**config.mk**
```make
export PLATFORM = ihp-sg13g2
export DESIGN_NAME = spi_master_q
export DESIGN_NICKNAME = d
export VERILOG_FILES = /design/src/rtl/spi_master_q.sv
export SDC_FILE = /design/constraint.sdc
export NUM_CORES = 1
export LEC_CHECK = 0
export BUFFER_PORTS_ARGS = -buffer_cell sg13g2_buf_2
export CAP_MARGIN = 40
export CELL_PAD_IN_SITES_DETAIL_PLACEMENT = 1
export CELL_PAD_IN_SITES_GLOBAL_PLACEMENT = 2
export CORE_MARGIN = 22
export CORE_UTILIZATION = 45
export CTS_BUF_LIST = sg13g2_buf_8
export DETAILED_ROUTE_END_ITERATION = 8
export HOLD_SLACK_MARGIN = 0.15
export PLACE_DENSITY = 0.89
export SLEW_MARGIN = 5
export SYNTH_ARGS = -nofsm -noshare
export SYNTH_HDL_FRONTEND = slang
export SYNTH_SLANG_ARGS = --single-unit
```
**constraint.sdc**
```tcl
create_clock -name clk -period 3.7 [get_ports clk]
set_input_delay 0.74 -clock clk [delete_from_list [all_inputs] [get_ports clk]]
set_output_delay 0.74 -clock clk [all_outputs]
set_load 0.005 [all_outputs]
```
**src/rtl/spi_master_q.sv**
```systemverilog
// SPI master with a small TX queue; each entry carries a D/C flag and a payload.
// Power commands bypass the queue and drive the pmoden/vccen pins directly.
module spi_master_q #(
  parameter int DATA_W  = 8,
  parameter int DEPTH   = 4,
  parameter int FREQDIV = 25
) (
  input  logic                         clk,
  input  logic                         reset,
  input  logic                         wr,
  input  logic [DATA_W+1:0]            din,
  output logic                         full,
  output logic                         empty,
  output logic [$clog2(DEPTH+1)-1:0]   level,
  output logic                         busy,
  output logic                         ovf,
  output logic [7:0]                   dout
);

  localparam int AW = $clog2(DEPTH);
  localparam int LW = $clog2(DEPTH+1);
  localparam int DW = $clog2(FREQDIV);
  localparam int BW = $clog2(DATA_W);
  localparam logic [DW-1:0] DIV_LAST = DW'(FREQDIV - 1);
  localparam logic [BW-1:0] BIT_LAST = BW'(DATA_W - 1);
  localparam logic [LW-1:0] LVL_FULL = LW'(DEPTH);

  typedef enum logic [1:0] {IDLE, START, TRANS, STOP} state_t;

  state_t              state_reg, state_next;
  logic [DATA_W:0]     mem [DEPTH];
  logic [AW-1:0]       wr_ptr_reg, rd_ptr_reg;
  logic [LW-1:0]       count_reg;
  logic                ovf_reg;
  logic [DATA_W-1:0]   shift_reg;
  logic [DW-1:0]       div_reg, div_next;
  logic [BW-1:0]       bit_reg, bit_next;
  logic                phase_reg, phase_next;
  logic                cs_reg, cs_next;
  logic                sck_reg, sck_next;
  logic                sdo_reg, sdo_next;
  logic                dc_reg;
  logic                res_reg;
  logic                pwr_reg;
  logic                shift_en;

  logic push_data, push_pwr, pop, push_ok;

  assign push_data = wr & ~din[DATA_W+1];
  assign push_pwr  = wr &  din[DATA_W+1];
  // Pop decision uses the registered count, so a push into an empty queue
  // cannot be bypassed to the shifter in the same cycle.
  assign pop       = (state_reg == IDLE) && (count_reg != '0);
  assign push_ok   = push_data & (~full | pop);

  assign full  = (count_reg == LVL_FULL);
  assign empty = (count_reg == '0);
  assign level = count_reg;
  assign busy  = (state_reg != IDLE) || !empty;
  assign ovf   = ovf_reg;
  assign dout  = {pwr_reg, pwr_reg, res_reg, dc_reg, sck_reg, 1'b0, sdo_reg, cs_reg};

  // Queue storage with registered read straight into the shifter and D/C pin.
  always_ff @(posedge clk) begin
    if (push_ok)
      mem[wr_ptr_reg] <= {din[DATA_W], din[DATA_W-1:0]};
    if (reset) begin
      shift_reg <= '0;
      dc_reg    <= 1'b0;
    end else if (pop) begin
      {dc_reg, shift_reg} <= mem[rd_ptr_reg];
    end else if (shift_en) begin
      shift_reg <= {shift_reg[DATA_W-2:0], 1'b0};
    end
  end

  always_ff @(posedge clk) begin
    if (reset) begin
      wr_ptr_reg <= '0;
      rd_ptr_reg <= '0;
      count_reg  <= '0;
      ovf_reg    <= 1'b0;
      pwr_reg    <= 1'b0;
      res_reg    <= 1'b0;
    end else begin
      res_reg <= 1'b1;
      if (push_pwr)
        pwr_reg <= din[0];
      if (push_data && full && !pop)
        ovf_reg <= 1'b1;
      if (push_ok)
        wr_ptr_reg <= wr_ptr_reg + AW'(1);
      if (pop)
        rd_ptr_reg <= rd_ptr_reg + AW'(1);
      case ({push_ok, pop})
        2'b10:   count_reg <= count_reg + LW'(1);
        2'b01:   count_reg <= count_reg - LW'(1);
        default: count_reg <= count_reg;
      endcase
    end
  end

  always_ff @(posedge clk) begin
    if (reset) begin
      state_reg <= IDLE;
      div_reg   <= '0;
      bit_reg   <= '0;
      phase_reg <= 1'b0;
      cs_reg    <= 1'b1;
      sck_reg   <= 1'b0;
      sdo_reg   <= 1'b0;
    end else begin
      state_reg <= state_next;
      div_reg   <= div_next;
      bit_reg   <= bit_next;
      phase_reg <= phase_next;
      cs_reg    <= cs_next;
      sck_reg   <= sck_next;
      sdo_reg   <= sdo_next;
    end
  end

  // phase_reg: 0 = SCK low half of a bit, 1 = SCK high half.
  always_comb begin
    state_next = state_reg;
    div_next   = div_reg;
    bit_next   = bit_reg;
    phase_next = phase_reg;
    cs_next    = cs_reg;
    sck_next   = sck_reg;
    sdo_next   = sdo_reg;
    shift_en   = 1'b0;
    case (state_reg)
      IDLE: begin
        cs_next  = 1'b1;
        sck_next = 1'b1;
        if (pop) begin
          cs_next    = 1'b0;
          div_next   = '0;
          bit_next   = '0;
          phase_next = 1'b0;
          state_next = START;
        end
      end
      START: begin
        if (div_reg == DIV_LAST) begin
          div_next   = '0;
          sck_next   = 1'b0;
          sdo_next   = shift_reg[DATA_W-1];
          state_next = TRANS;
        end else begin
          div_next = div_reg + DW'(1);
        end
      end
      TRANS: begin
        if (div_reg == DIV_LAST) begin
          div_next = '0;
          if (!phase_reg) begin
            phase_next = 1'b1;
            sck_next   = 1'b1;
            shift_en   = 1'b1;
          end else if (bit_reg == BIT_LAST) begin
            state_next = STOP;
          end else begin
            phase_next = 1'b0;
            bit_next   = bit_reg + BW'(1);
            sck_next   = 1'b0;
            sdo_next   = shift_reg[DATA_W-1];
          end
        end else begin
          div_next = div_reg + DW'(1);
        end
      end
      STOP: begin
        if (div_reg == DIV_LAST) begin
          div_next   = '0;
          cs_next    = 1'b1;
          state_next = IDLE;
        end else begin
          div_next = div_reg + DW'(1);
        end
      end
      default: state_next = IDLE;
    endcase
  end

endmodule

```
==> metrics.csv <==
stage,metric,value,unit
placed_design,port bufs,26,
synthesis,Mapped Area,0.00627,mm2
critical_path,largest fanout on the critical path,7,
floorplanning,Ports,28,
critical_path,Register-to-Register Path Depth,7,
layout,P&R area growth vs syn,17.6,%
floorplanning,full die area,0.0263,mm2
layout,max reg flops,36,
critical_path,CP Launch Type,flop,
min_path,Worst Hold End,ovf$_SDFFE_PP0P_,
timing,fmax,515,MHz
clocking,cells resized by post-CTS repair,0,
layout,share of cells above drive strength 1,10.5,%
route,Vias/cell,5.58,
route,drt first pass iters,4,
clocking,CTS Sinks,71,
run_status,run status,finished with violations,
route,# DRC,0,
clocking,clock latency on the worst-skew pair,230,ps
floorplanning,# rows,31,
timing,endpoints failing hold,0,
timing,clk_skew,3.04,ps
floorplanning,Die Ht,162,um
timing,setup TNS,0,ps
clocking,setup repair bufs after CTS,0,
timing,Slew HR,80.3,%
critical_path,crit path kind,reg -> out,
critical_path,worst reg2reg path startpoint,level[0]$_SDFFE_PP0P_,
timing,worst-margin pin slew,495,ps
layout,Util after Layout,53.5,%
critical_path,CP Data Required Time,2960,ps
floorplanning,Die X-Extent,162,um
route,post-route Metal2 wirelength,5890,um
power,VDD IR max,2.41,mV
route,Metal4 wire length,35,um
placed_design,detailed placement HPWL,7560,um
grt,antenna violations before repair,0,
timing,period utilisation layout,52.5,%
clocking,CTS clock-pin slew for the worst setup and hold paths,30,ps
synthesis,Synth Area per Inst,20.1,um2
clocking,worst-case clock buffer depth,2,
run,Max Cap Violations,0,
critical_path,r2r endpoint,mem[0][0]$_DFFE_PP_,
placed_design,gpl congestion,0.491,
synthesis,Ys Warns,1,
synthesis,synthesized netlist cell count,312,
grt,GRT Total Usage,5.77,%
synthesis,Synth top area share,55.5,%
clocking,CTS H-tree depth,4,
synthesis,"top cells by area, synth","dfrbpq_1 55%, mux2_1 11%, mux4_1 5.5%, a21oi_1 4.1%, nor2_1 3.5%",
min_path,Hold Startpoint,ovf$_SDFFE_PP0P_,
route,WL Metal3,4250,um
grt,largest net degree at the start of global routing,17,
min_path,HP Class,reg -> reg,
grt,vias in the first global route,2591,
clocking,CTS Hold Bufs,0,
synthesis,Netlist cell types,31,
route,Routed Antenna Nets,0,
timing,Slew Limit Fails,0,
floorplanning,Starting Density,45.5,%
timing,max-fanout violation count,1,
timing,min Tclk post-route,1940,ps
route,DR WL/cell,23.7,um
route,Iter 0 DRT Violations,98,
layout,Nets,435,
critical_path,crit path DAT,1200,ps
floorplanning,# Taps,0,
grt,first-pass GRT wire length,16800,um
run_status,failing checks,fanout limit,
critical_path,Worst R2R Setup Slack,1990,ps
layout,diodes inserted,0,
clocking,clk root buf,buf_8,
min_path,hold depth,2,
placed_design,Post-DP Area,0.00693,mm2
route,Post-Route WL,10200,um
route,via count,2395,
timing,Hold WS,285,ps
synthesis,post-synthesis sequential area ratio,55.5,%
synthesis,largest area contributor in the netlist,dfrbpq_1,
timing,RSZ-0062 raised after global routing,false,
synthesis,Yosys reg bits,71,
grt,remaining global-route overflow,0,
critical_path,Critical Path Sink Type,output pin,
floorplanning,core area,0.0138,mm2
power,LEAKAGE,395,nW
power,power per cell area,259,mW/mm2
timing,final setup fails,0,
clocking,CTS tree,done,
layout,Final Cell Area,0.00738,mm2
clocking,total CTS buffers,17,
-- cell families after synthesis --
logic type / share of synthesized area, %
AOI/OAI and AO/OA: 8.27
xor gates and xnor gates: 1.62
buffers and inverters: 4.54
DFF: 55.5
muxes: 16.2
other: 0.231
and+or+nand+nor: 13.7
-- cell usage after synthesis, drive strengths merged --
cell type  instances
or2                1
nor2b              6
nand3             13
tielo              1
xor2               1
a22oi              3
nor2              31
and4               1
tiehi              1
a21oi             28
a21o               1
nor4               3
nand2b             7
mux4               9
nand3b             3
o21ai             21
dfrbpq            71
mux2              37
nor3              11
and2               4
nand2             11
a221oi             2
buf               26
and3               6
xnor2              6
inv                8
-- worst max-delay path by stage --
| stage | start | end | slack, ps | depth (start not counted) |
|---|---|---|---|---|
| 5_1_grt | level[2]$_SDFFE_PP0P_ | busy | 1600 | 3 |
| 4_1_cts | level[2]$_SDFFE_PP0P_ | busy | 1710 | 3 |
| 3_5_place_dp | din[9] | mem[0][0]$_DFFE_PP_ | 1590 | 6 |
| 3_3_place_gp | din[9] | mem[0][4]$_DFFE_PP_ | 1670 | 6 |
| 6_report | level[2]$_SDFFE_PP0P_ | busy | 1760 | 3 |
| 2_1_floorplan | din[9] | mem[1][1]$_DFFE_PP_ | 2090 | 5 |
-- layout make-up --
class / instances / area (um2)
repair buffers: 47 / 388
clock inverters: 9 / 49.0
tie cells: 72 / 523
inverters: 8 / 43.5
clock buffers: 17 / 401
multi-input cells: 205 / 2490
flip-flops and latches: 71 / 3480
fillers: 902 / 6400
-- worst max-delay path, cell delays in order, from the launching register on --
cell and delay, ps:
dfrbpq_1 230, nor3_1 320, nand2_1 280, buf_2 140
-- metal layers --
metal | part of all wire, % | track usage, %
Metal4 | 0.34 | 0
Metal3 | 42 | 8.75
Metal5 | 0 | 0
Metal2 | 58 | 15.1
-- layout by cell type, fill, tap and decap left out --
cell type,Yosys,routed
dfrbpq_1,71,71
and3_1,6,6
buf_2,3,26
xnor2_1,6,6
nand3_1,13,13
nor2_2,1,1
tielo,1,1
nor2b_1,6,6
or2_1,1,1
nand2b_1,7,7
mux2_1,37,37
nor2_1,30,30
buf_8,2,17
a21o_1,1,1
buf_1,19,21
inv_1,8,17
nor3_2,1,1
and2_1,4,4
a21oi_1,28,28
nand3b_1,3,3
o21ai_1,21,21
a22oi_1,3,3
a221oi_1,2,2
xor2_1,1,1
nand2_1,11,11
tiehi,1,71
and4_1,1,1
nor3_1,10,10
nor4_1,3,3
mux4_1,9,9
-- power breakdown --
part	switching [mW]	internal (mW)
sequential	0.0349	1.17
clock	0.218	0.341
combinational	0.0641	0.0864
total	0.317	1.59
-- through the flow --
step | cells | setup slack (ps) | power [mW]
after floorplan | 382 | 2090 | 1.32
after global placement | 403 | 1670 | 1.36
after detailed placement | 403 | 1590 | 1.36
after CTS | 429 | 1710 | 1.93
after global routing | 429 | 1600 | 1.98
final | 429 | 1760 | 1.91
Power figures use the tool's default switching activity.
